[config.mk]
export PLATFORM = asap7
export DESIGN_NAME = simd_lane_reduce_clamp
export DESIGN_NICKNAME = d
export VERILOG_FILES = /design/src/rtl/bicubic_pkg.sv /design/src/rtl/bicubic_fifo2.sv /design/src/rtl/simd_lane_reduce_clamp.sv
export SDC_FILE = /design/constraint.sdc
export NUM_CORES = 1
export LEC_CHECK = 0
export BUFFER_PORTS_ARGS = -buffer_cell BUFx2_ASAP7_75t_R
export CAP_MARGIN = 5
export CORE_ASPECT_RATIO = 0.9
export CORE_UTILIZATION = 58
export CORNER = BC
export DETAILED_ROUTE_END_ITERATION = 10
export PLACE_DENSITY = 0.81
export SLEW_MARGIN = 20
export SYNTH_ARGS = -nofsm -noshare
export SYNTH_HDL_FRONTEND = slang
export SYNTH_HIERARCHICAL = 1
export SYNTH_MINIMUM_KEEP_SIZE = 0
export SYNTH_SLANG_ARGS = --single-unit
export TNS_END_PERCENT = 5
[constraint.sdc]
# times in ps, capacitances in fF
create_clock -name clk -period 490 [get_ports clk]
set_input_delay 49 -clock clk [delete_from_list [all_inputs] [get_ports clk]]
set_output_delay 49 -clock clk [all_outputs]
set_load 1 [all_outputs]
[src/rtl/bicubic_pkg.sv]
// Shared bicubic datapath types and default widths.
package bicubic_pkg;

   localparam int LANE_W    = 12;
   localparam int FRAC_BITS = 4;
   localparam int PIX_W     = 8;
   localparam int ADD_LAT   = 2;

   typedef logic signed [LANE_W-1:0] lane_t;
   typedef logic        [PIX_W-1:0]  pixel_t;

   typedef struct packed {
      logic valid;
      logic last;
   } tag_t;

endpackage

[src/rtl/bicubic_fifo2.sv]
// Two-entry registered FIFO. The oldest entry always sits in the head
// register, so the read data is a plain flop output.
module bicubic_fifo2 #(
   parameter int W = 9
) (
   input  logic         clk,
   input  logic         aresetn,
   input  logic         wr_en,
   input  logic [W-1:0] wr_data,
   input  logic         rd_en,
   output logic [W-1:0] rd_data,
   output logic         rd_valid,
   output logic [1:0]   count
);

   logic [W-1:0] r_head;
   logic [W-1:0] r_tail;
   logic [1:0]   r_count;
   logic         w_wr;
   logic         w_rd;

   // Qualify read/write: reads need data, writes need room unless a read frees it
   always_comb begin
      w_rd = rd_en && (r_count != 2'd0);
      w_wr = wr_en && ((r_count != 2'd2) || w_rd);
   end

   // Storage and occupancy update
   always_ff @(posedge clk) begin
      if (!aresetn) begin
         r_head  <= {W{1'b0}};
         r_tail  <= {W{1'b0}};
         r_count <= 2'd0;
      end else begin
         case ({w_wr, w_rd})
            2'b10: begin
               if (r_count == 2'd0) begin
                  r_head <= wr_data;
               end else begin
                  r_tail <= wr_data;
               end
               r_count <= r_count + 2'd1;
            end
            2'b01: begin
               r_head  <= r_tail;
               r_count <= r_count - 2'd1;
            end
            2'b11: begin
               if (r_count == 2'd1) begin
                  r_head <= wr_data;
               end else begin
                  r_head <= r_tail;
                  r_tail <= wr_data;
               end
            end
            default: begin
            end
         endcase
      end
   end

   assign rd_data  = r_head;
   assign rd_valid = (r_count != 2'd0);
   assign count    = r_count;

endmodule

[src/rtl/simd_lane_reduce_clamp.sv]
// Reduces the four signed lane sums of the INT12 SIMD adder to one clamped
// pixel per cycle, drives the adder clock enable and buffers the result on
// a valid/ready stream. Optional saturation counter: SIMD_REDUCE_SAT_COUNT_EN.
module simd_lane_reduce_clamp
   import bicubic_pkg::*;
#(
   parameter int LANE_W    = bicubic_pkg::LANE_W,
   parameter int FRAC_BITS = bicubic_pkg::FRAC_BITS,
   parameter int PIX_W     = bicubic_pkg::PIX_W,
   parameter int ADD_LAT   = bicubic_pkg::ADD_LAT
) (
   input  logic                     clk,
   input  logic                     aresetn,
   input  logic                     in_valid,
   input  logic                     in_last,
   output logic                     in_ready,
   output logic                     pipe_en,
   input  logic signed [LANE_W-1:0] lane0,
   input  logic signed [LANE_W-1:0] lane1,
   input  logic signed [LANE_W-1:0] lane2,
   input  logic signed [LANE_W-1:0] lane3,
   output logic [PIX_W-1:0]         out_pixel,
   output logic                     out_last,
   output logic                     out_valid,
   input  logic                     out_ready,
   input  logic                     stat_clr,
   output logic [15:0]              sat_count
);

   localparam int SW = LANE_W + 2;
   localparam int RW = LANE_W + 3;
   localparam logic signed [RW-1:0] RND_HALF =
      {{(RW-1){1'b0}}, 1'b1} << (FRAC_BITS - 1);
   localparam logic signed [RW-1:0] PIX_MAX  =
      {{(RW-PIX_W){1'b0}}, {PIX_W{1'b1}}};

   tag_t                  r_tag [ADD_LAT];
   tag_t                  r_s1_tag;
   logic signed [SW-1:0]  r_s01;
   logic signed [SW-1:0]  r_s23;

   logic signed [SW-1:0]  w_sum;
   logic signed [RW-1:0]  w_rnd;
   logic signed [RW-1:0]  w_r;
   logic                  w_clamp_lo;
   logic                  w_clamp_hi;
   logic [PIX_W-1:0]      w_pixel;
   logic                  w_fifo_wr;
   logic                  w_fifo_rd;
   logic [PIX_W:0]        w_fifo_q;
   logic [1:0]            w_fifo_count;

   // Pipe advances only while the output buffer has room; purely register-decoded
   assign pipe_en  = (w_fifo_count != 2'd2);
   assign in_ready = pipe_en;

   // Carry {valid,last} alongside the operands through the adder latency
   always_ff @(posedge clk) begin
      if (!aresetn) begin
         for (int i = 0; i < ADD_LAT; i++) begin
            r_tag[i] <= '{valid: 1'b0, last: 1'b0};
         end
      end else if (pipe_en) begin
         r_tag[0] <= '{valid: in_valid, last: in_last};
         for (int i = 1; i < ADD_LAT; i++) begin
            r_tag[i] <= r_tag[i-1];
         end
      end else begin
         for (int i = 0; i < ADD_LAT; i++) begin
            r_tag[i] <= r_tag[i];
         end
      end
   end

   // S1: pairwise sums of sign-extended lanes
   always_ff @(posedge clk) begin
      if (!aresetn) begin
         r_s01    <= {SW{1'b0}};
         r_s23    <= {SW{1'b0}};
         r_s1_tag <= '{valid: 1'b0, last: 1'b0};
      end else if (pipe_en) begin
         r_s01    <= {{2{lane0[LANE_W-1]}}, lane0} + {{2{lane1[LANE_W-1]}}, lane1};
         r_s23    <= {{2{lane2[LANE_W-1]}}, lane2} + {{2{lane3[LANE_W-1]}}, lane3};
         r_s1_tag <= r_tag[ADD_LAT-1];
      end else begin
         r_s01    <= r_s01;
         r_s23    <= r_s23;
         r_s1_tag <= r_s1_tag;
      end
   end

   // S2: final sum, round-half-up arithmetic shift and clamp to pixel range
   always_comb begin
      w_sum      = r_s01 + r_s23;
      w_rnd      = {w_sum[SW-1], w_sum} + RND_HALF;
      w_r        = w_rnd >>> FRAC_BITS;
      w_clamp_lo = w_r[RW-1];
      w_clamp_hi = !w_r[RW-1] && (w_r > PIX_MAX);
      if (w_clamp_lo) begin
         w_pixel = {PIX_W{1'b0}};
      end else if (w_clamp_hi) begin
         w_pixel = {PIX_W{1'b1}};
      end else begin
         w_pixel = w_r[PIX_W-1:0];
      end
   end

   assign w_fifo_wr = r_s1_tag.valid && pipe_en;
   assign w_fifo_rd = out_valid && out_ready;

   bicubic_fifo2 #(
      .W (PIX_W + 1)
   ) u_out_fifo (
      .clk      (clk),
      .aresetn  (aresetn),
      .wr_en    (w_fifo_wr),
      .wr_data  ({r_s1_tag.last, w_pixel}),
      .rd_en    (w_fifo_rd),
      .rd_data  (w_fifo_q),
      .rd_valid (out_valid),
      .count    (w_fifo_count)
   );

   assign out_pixel = w_fifo_q[PIX_W-1:0];
   assign out_last  = w_fifo_q[PIX_W];

`ifdef SIMD_REDUCE_SAT_COUNT_EN
   logic [15:0] r_sat_count;

   // Count clamped writes; clear wins over increment, count sticks at max
   always_ff @(posedge clk) begin
      if (!aresetn) begin
         r_sat_count <= 16'h0000;
      end else if (stat_clr) begin
         r_sat_count <= 16'h0000;
      end else if (w_fifo_wr && (w_clamp_lo || w_clamp_hi) &&
                   (r_sat_count != 16'hFFFF)) begin
         r_sat_count <= r_sat_count + 16'h0001;
      end else begin
         r_sat_count <= r_sat_count;
      end
   end

   assign sat_count = r_sat_count;
`else
   assign sat_count = 16'h0000;
`endif

endmodule
==> metrics.md, run 1 <==
| Metric | Value |
|---|---|
| Iter 0 DRT Violations | `141` |
| Final GP Congestion | `0.541` |
| Worst setup EP type | `register` |
| Largest net degree at the start of global routing | `a little under 60` |
| Leading area contributor after synthesis | `DFFHQNx1` |
| Clock buffer depth | `2` |
| Worst path required time | `526 ps` |
| CP max FO | `6` |
| Routed length on M3 | `440 um` |
| Sequential-to-total area share from yosys stat | `24.8%` |
| Top FF cell, synth | `DFFHQNx1` |
| # DRC | `0` |
| Core Region | `102 sq um` |
| # IOs | `around 80` |
| Htree depth | `2` |
| Clock Pin Slew Worst Setup and Hold Paths | `23 ps` |
| Endpoints failing setup | `0` |
| Synth top area cells | `DFFHQNx1 25%, NAND2x1 10%, XNOR2x2 8.6%, OA211x2 8.6%, MAJx2 6.0%` |
| Leakage | `between 40 and 50 nW` |
| DP Area | `64.2 sq um` |
| Finished Cell Area | `65.3 sq um` |
| Max Clock Skew | `3.38 ps` |
| Crit-path slowest cell | `FAx1` |
| Clock Latency Late Sink | `45 ps` |
| Share of cells above drive strength 1 | `about half` |
| Resized Gates After CTS | `0` |
| Cells after synthesis | `between 400 and 500` |
| Flip-flop and latch area | `15.2 sq um` |
| Critical Path, Cell by Cell | `XOR2x2 > AOI22x1 > OR3x1 > OA22x2 > MAJx2 > MAJx2 > INVx1 > FAx1 > INVx1 > OR5x1 > AND4x1 > OR2x2 > AND4x1` |
| WL M2 | `376 um` |
| Combinational power share | `42.4%` |
| TritonCTS clock tree | `done` |
| CP Depth | `13` |
| Number of synthesized register bits | `52` |
| Antenna cells | `0` |
| Asr flop ratio synth | `0%` |
| M4 wire length | `approximately 87 um` |
| Clock power frac | `19.0%` |
| P&R area growth vs syn | `6.74%` |
| Sequential group share of total power | `38.6%` |
| CP Launch Type | `register` |
| Fillcell total | `500` |
| Hold_buf cts | `0` |
| Vias/cell | `~6.7` |
| Sw Share | `33.0%` |
| Status | `finished clean` |
| Sw Pwr | `169 uW` |
| Clock sinks | `52` |
| WS Path Type | `reg -> reg` |
| CP bufs+invs | `2` |
| Pwr/cell area | `~8000 nW/um^2` |
| First-pass GRT wire length | `1610 um` |
| Final min period | `roughly 430 ps` |
| Worst min path class | `in -> reg` |
| Die Height | `11.7 um` |
| Avg Synthesized Cell Area | `0.129 sq um` |
| Worst Tran Pin Value | `about 140 ps` |
| DIE AREA | `151 sq um` |
| Fmax | `between 2000 and 2500 MHz` |
| Hold Vio Cnt, Final | `0` |
| Dpl hpwl | `762 um` |
| Initial Util | `roughly 60%` |
| Synthesized cell area | `61.2 sq um` |
| Final Cycle Share | `around 88%` |
| Setup TNS | `0 ps` |
| CP max stage delay | `89 ps` |
| Die W | `12.8 um` |
| Global route overflow | `0` |
| Arr. time, crit path | `between 400 and 500 ps` |
| Multi-input logic area | `39.5 sq um` |
| First-pass iteration count of the detailed router | `4` |
| CTS root buffer | `BUFx4` |
| Wire length per cell | `1.62 um` |
| Cts bufs inserted | `5` |
| Antenna Nets Post-Route | `0` |
| Via count | `3908` |
| Port Buffer Count | `64` |
| Fin nets | `slightly below 600` |
| Number of global-route vias before repair | `3781` |
| Drt total wl | `949 um` |
| P_int | `344 uW` |
| Post-synth top area share | `24.8%` |
| Pins over their slew limit | `0` |
| Max_slew headroom | `a little under three fifths` |
| Num rows | `35` |
| R2R depth | `13` |
| Yosys cell types | `44` |
| Setup repair bufs after CTS | `0` |
| CP delay by family, top | `adder cells` |
| Max cap viols | `0` |
| Hold path depth | `3` |
| RSZ-0062 raised after global routing | `false` |
| Yosys warnings | `33` |
| Total track usage | `approximately 7.7%` |
| IR drop worst, VDD | `~2.8 mV` |
[per-layer routing]
metal	part of all wire (%)	vias up	track usage [%]
M1	-	1633	-
M2	40	2055	17.3
M3	46	180	14.8
M4	9.2	40	2.98
M5	4.6	0	2.38
M6	0	0	0
M7	0	-	0
[cell families (layout without fill, tap and decap cells)]
family,after synthesis,count (layout),synth area share [%]
simple gates,149,149,22.6
buf+inv,94,119,10.6
compound gates,87,87,18.2
xor+xnor,55,55,14.5
flops,52,52,24.8
fa+ha+maj,38,38,9.34
other cells,1,16,0.0714
[worst register-to-register path: cells and delay by family (launching register included)]
kind,cells,stage delay (ps)
AOI/OAI and AO/OA,2,39
buffers and inverters,2,37
and+or+nand+nor,5,110
DFF,1,61
adders and majority gates,3,135
xor gates and xnor gates,1,40
[power groups by stage]
stage	clock network, mW	registers, mW	logic [mW]
2_1_floorplan	0	0.190	0.217
3_3_place_gp	0	0.204	0.215
3_5_place_dp	0	0.204	0.217
4_1_cts	0.0981	0.198	0.218
5_1_grt	0.102	0.200	0.227
6_report	0.0977	0.198	0.218
[layout make-up]
class                      count  area share, %
sequential                    52           23.2
tie                           16           1.07
clock buffer                   7           1.25
multi-input combinational    329           60.5
clock inverter                 1          0.491
inverter                      46           3.10
tap                           70           3.12
timing repair buffer          65           7.27
[synth_stat cells, drive strengths merged (10+ instances only)]
cell     n
AND2    15
AND4    14
BUF     48
DFFHQN  52
FA      10
INV     46
MAJ     28
NAND2   71
OA211   45
OR2     14
XNOR2   36
XOR2    19
[cells in the final DEF, fill, tap and decap left out, types with 3 or more instances in the layout]
cell type and n:
BUFx4 5, AND3x1 8, AND2x2 14, OA211x2 45, OR2x2 14, NOR2x1 8
OAI22x1 5, OR4x1 3, DFFHQNx1 52, MAJx2 28, XOR2x2 19, AOI21x1 3
BUFx2 65, NAND2x1 70, AND4x1 14, XNOR2x1 3, XNOR2x2 33, OA21x2 8
OR5x1 3, AO21x1 6, INVx1 45, AO211x2 5, FAx1 10, OR3x1 6
TIELOx1 16
[through the flow]
step / utilization (%) / std cells / power, mW / setup WS (ps) / hold WS, ps
global placement: 62.9 / 578 / 0.418 / 66.2 / 45.0
finish: 64.0 / 586 / 0.514 / 60.2 / 36.3
global route: 64.0 / 586 / 0.528 / 45.3 / 35.3
CTS: 64.0 / 586 / 0.514 / 61.5 / 36.3
detailed placement: 62.9 / 578 / 0.422 / 60.8 / 45.1
floorplan: - / 491 / 0.407 / 89.2 / 43.8
[final timing paths]
kind,to,startpoint,slack [ps]
setup / recovery,u_out_fifo/rd_data[5]$_SDFFE_PN0P_,r_s23[4]$_SDFFE_PN0P_,60
hold / removal,r_tag[0][1]$_SDFFCE_PN0P_,in_valid,36
setup reg to reg,u_out_fifo/rd_data[5]$_SDFFE_PN0P_,r_s23[4]$_SDFFE_PN0P_,60
hold reg to reg,u_out_fifo/rd_data[2]$_SDFFE_PN0P_,u_out_fifo/r_tail[2]$_SDFFE_PN0P_,43
[registers in the layout, summed over array words and instances, names as in the netlist]
name                count
r_s01                  13
r_s1_tag                2
r_s23                  13
r_tag                   4
u_out_fifo/count        2
u_out_fifo/r_tail       9
u_out_fifo/rd_data      9
No activity file was read; power rests on OpenSTA's default activity.
==> inputs of run 2 (changes only) <==
CORE_UTILIZATION = 57   (was 58)
PLACE_DENSITY = 0.8   (was 0.81)
SYNTH_HIERARCHICAL = not set   (was 1)
SYNTH_MINIMUM_KEEP_SIZE = not set   (was 0)
==> run 2 against run 1 <==
Via count grew 0.69%. First-iteration DRC count shrank 26%. Cell count grew 0.17%. Critical path type unchanged.
==> metrics.md, run 2 <==
| Metric | Value |
|---|---|
| # DRC | `0 (unchanged)` |
| Largest registers | `r_s01: 13 flops, r_s23: 13 flops` |
| Num rows | `35 (unchanged)` |
| Antenna cells | `0 (unchanged)` |
| CP delay by family, top | `adder cells` |
| CTS root buffer | `BUFx4` |
| Die Height | `11.6 um (-0.95%)` |
| Worst path required time | `523 ps (-3 ps)` |
| Most common cell after layout, fill and taps aside | `BUFx2` |
| Global route overflow | `0 (unchanged)` |
| IR drop worst, VDD | `2.81 mV (+1.6%)` |
| First-pass iteration count of the detailed router | `3 (-1)` |
| # IOs | `82 (unchanged)` |
| Fmax | `2310 MHz (-0.64%)` |
| Port Buffer Count | `64 (unchanged)` |
| Clock buffer depth | `2 (unchanged)` |
| Worst Tran Pin Value | `179 ps (+40.5 ps)` |
| CP max FO | `10 (+4)` |
| CP max stage delay | `123 ps (+34 ps)` |
| CP Launch Type | `register` |
| DIE AREA | `148 sq um (-1.9%)` |
| Asr flop ratio synth | `0% (unchanged)` |
| Leading area contributor after synthesis | `DFFHQNx1` |
| Crit-path most repeated cell | `NOR2x1` |
| Die W | `12.7 um (-0.97%)` |
| Hold Vio Cnt, Final | `0 (unchanged)` |
| Synth top cells by count | `54 x INVx1, 52 x DFFHQNx1, 47 x NAND2x1` |
| Multi-input logic area | `38.1 sq um (-3.5%)` |
| Max Clock Skew | `4.42 ps (+1.03 ps)` |
| Initial Util | `58.5% (-1.5 points)` |
| Final min period | `433 ps (+2.75 ps)` |
| Fillcell total | `526 (+5.2%)` |
| Resized Gates After CTS | `0 (unchanged)` |
| Avg Synthesized Cell Area | `0.125 sq um (-2.5%)` |
| Pwr/cell area | `8180 nW/um^2 (+4.1%)` |
| First-pass GRT wire length | `1620 um (+0.56%)` |
| Share of cells above drive strength 1 | `45.8% (-2.6 points)` |
| Critical Path, Cell by Cell | `OA211x2 > AO211x2 > OR3x2 > AOI21x1 > NOR2x1 > MAJx2 > INVx1 > FAx1 > NAND2x1 > NOR2x1 > OR5x1 > AOI221x1` |
| Worst min path class | `in -> reg` |
| Dpl hpwl | `774 um (+1.6%)` |
| CP bufs+invs | `1 (-1)` |
| Synth top area cells | `DFFHQNx1 26%, OA211x2 7.7%, XNOR2x2 7.4%, NAND2x1 7.0%, MAJx2 5.6%` |
| Top FF cell, synth | `DFFHQNx1` |
| Final std cells w/o fill | `587 (+0.17%)` |
| Final Cycle Share | `88.3% (+0.56 points)` |
| Htree depth | `2 (unchanged)` |
| Wire length per cell | `1.63 um (+0.36%)` |
| Pins over their slew limit | `0 (unchanged)` |
| Yosys warnings | `1 (-97%)` |
| Drt total wl | `954 um (+0.53%)` |
| Post-synth top area share | `25.8% (+1.0 points)` |
| Cells after synthesis | `469 (-1.5%)` |
| Clock Latency Late Sink | `46 ps (about the same)` |
| WS Path Type | `reg -> reg` |
| Endpoints failing setup | `0 (unchanged)` |
| Clock Pin Slew Worst Setup and Hold Paths | `25 ps (+2 ps)` |
| Pre-CTS WS | `61.8 ps (+1.02 ps)` |
| Setup TNS | `0 ps (unchanged)` |
| Largest net degree at the start of global routing | `45 (-22%)` |
| Placed Instances | `579 (+0.17%)` |
| Worst reg-to-reg setup slack | `57 ps (-3 ps)` |
| RSZ-0062 raised after global routing | `false` |
| Worst setup EP type | `register` |
| Max_slew headroom | `44.0% (-13 points)` |
| Via count | `3935 (+0.69%)` |
| Fin Hold WS | `21.7 ps (-14.6 ps)` |
| Top-count cell post-synth | `INVx1` |
| Core Region | `101 sq um (-1.5%)` |
| Cts bufs inserted | `5 (unchanged)` |
| Number of global-route vias before repair | `3864 (+2.2%)` |
| P&R area growth vs syn | `9.35%` |
| Crit-path slowest cell | `FAx1` |
| Arr. time, crit path | `466 ps (about the same)` |
| Number of synthesized register bits | `52 (unchanged)` |
| TritonCTS clock tree | `done` |
| Fin nets | `583 (+0.69%)` |
| Max cap viols | `0 (unchanged)` |
| Iter 0 DRT Violations | `105 (-26%)` |
| Final GP Congestion | `0.541 (about the same)` |
| Antenna Nets Post-Route | `0 (unchanged)` |
| Total track usage | `7.92% (+0.25 points)` |
| Synthesized cell area | `58.8 sq um (-4.0%)` |
| Commonest non-fill, non-tap cells in the layout | `65 x BUFx2, 54 x INVx1, 52 x DFFHQNx1, 47 x NAND2x1, 39 x OA211x2` |
| Status | `finished clean` |
| Leakage | `42.9 nW (-5.1%)` |
| Clock sinks | `52 (unchanged)` |
| Power Total | `526 uW (+2.4%)` |
| Sequential-to-total area share from yosys stat | `25.8% (+1.0 points)` |
| Setup WS post-layout | `57.4 ps (-2.75 ps)` |
| Hold_buf cts | `0 (unchanged)` |
| Flip-flop and latch area | `15.2 sq um (unchanged)` |
| Vias/cell | `6.70 (+0.52%)` |
| Yosys cell types | `41 (-6.8%)` |
| Setup repair bufs after CTS | `0 (unchanged)` |
[run 2: cell types whose count changed after synthesis, sizes merged, moves of 8 or more]
cell	before	now
OA21	8	19
AND4	14	4
INV	46	54
NAND2	71	47
BUF	48	40
AO21	6	27
[run 2: logic make-up (layout without fill, tap and decap cells)]
family	after synthesis	after routing	synth area share (%)
xor gates and xnor gates	43	43	11.8
buffers and inverters	94	127	9.28
other	1	16	0.0744
and+or+nand+nor	120	120	19.1
DFF	52	52	25.8
adders and majority gates	38	38	10.1
AOI/OAI and AO/OA	121	121	23.9
[run 2: stage by stage]
step | utilization, % | instance area, sq um
2_1_floorplan | - | 59.4
3_3_place_gp | 62.8 | 63.1
3_5_place_dp | 62.8 | 63.1
4_1_cts | 63.9 | 64.3
5_1_grt | 63.9 | 64.3
6_report | 63.9 | 64.3
[run 2: area by class of cell]
class | count | area share, %
sequential | 52 | 23.6
clock inverter | 1 | 0.499
multi-input combinational | 322 | 59.3
inverter | 54 | 3.67
tie | 16 | 1.09
tap | 70 | 3.18
timing repair buffer | 65 | 7.39
clock buffer | 7 | 1.27
[run 2: worst paths after layout]
| kind | from | cells past startpoint | to |
|---|---|---|---|
| hold reg to reg | u_out_fifo.rd_data[7]$_SDFFE_PN0P_ | 1 | u_out_fifo.rd_data[7]$_SDFFE_PN0P_ |
| hold / removal | in_valid | 2 | r_tag[0][1]$_SDFFCE_PN0P_ |
| setup / recovery | r_s01[2]$_SDFFE_PN0P_ | 12 | u_out_fifo.rd_data[5]$_SDFFE_PN0P_ |
| setup reg to reg | r_s01[2]$_SDFFE_PN0P_ | 12 | u_out_fifo.rd_data[5]$_SDFFE_PN0P_ |
[run 2: power by group]
group	internal [mW]	switching (mW)	leakage, nW	total, mW
Combinational	0.128	0.102	33.7	0.230
Sequential	0.178	0.0196	8.40	0.198
Clock	0.0431	0.0549	0.746	0.0980
Total	0.349	0.177	42.9	0.526
[run 2: per-layer routing]
layer  vias to the layer above  track usage (%)  wire (um)  share of wire [%]
M7                           -                0          0                  0
M6                           0                0          0                  0
M5                           0             2.70         42                4.4
M4                          41             2.91         82                8.6
M3                         178             15.6        450                 47
M2                        2106             17.4        377                 40
M1                        1610                -          -                  -
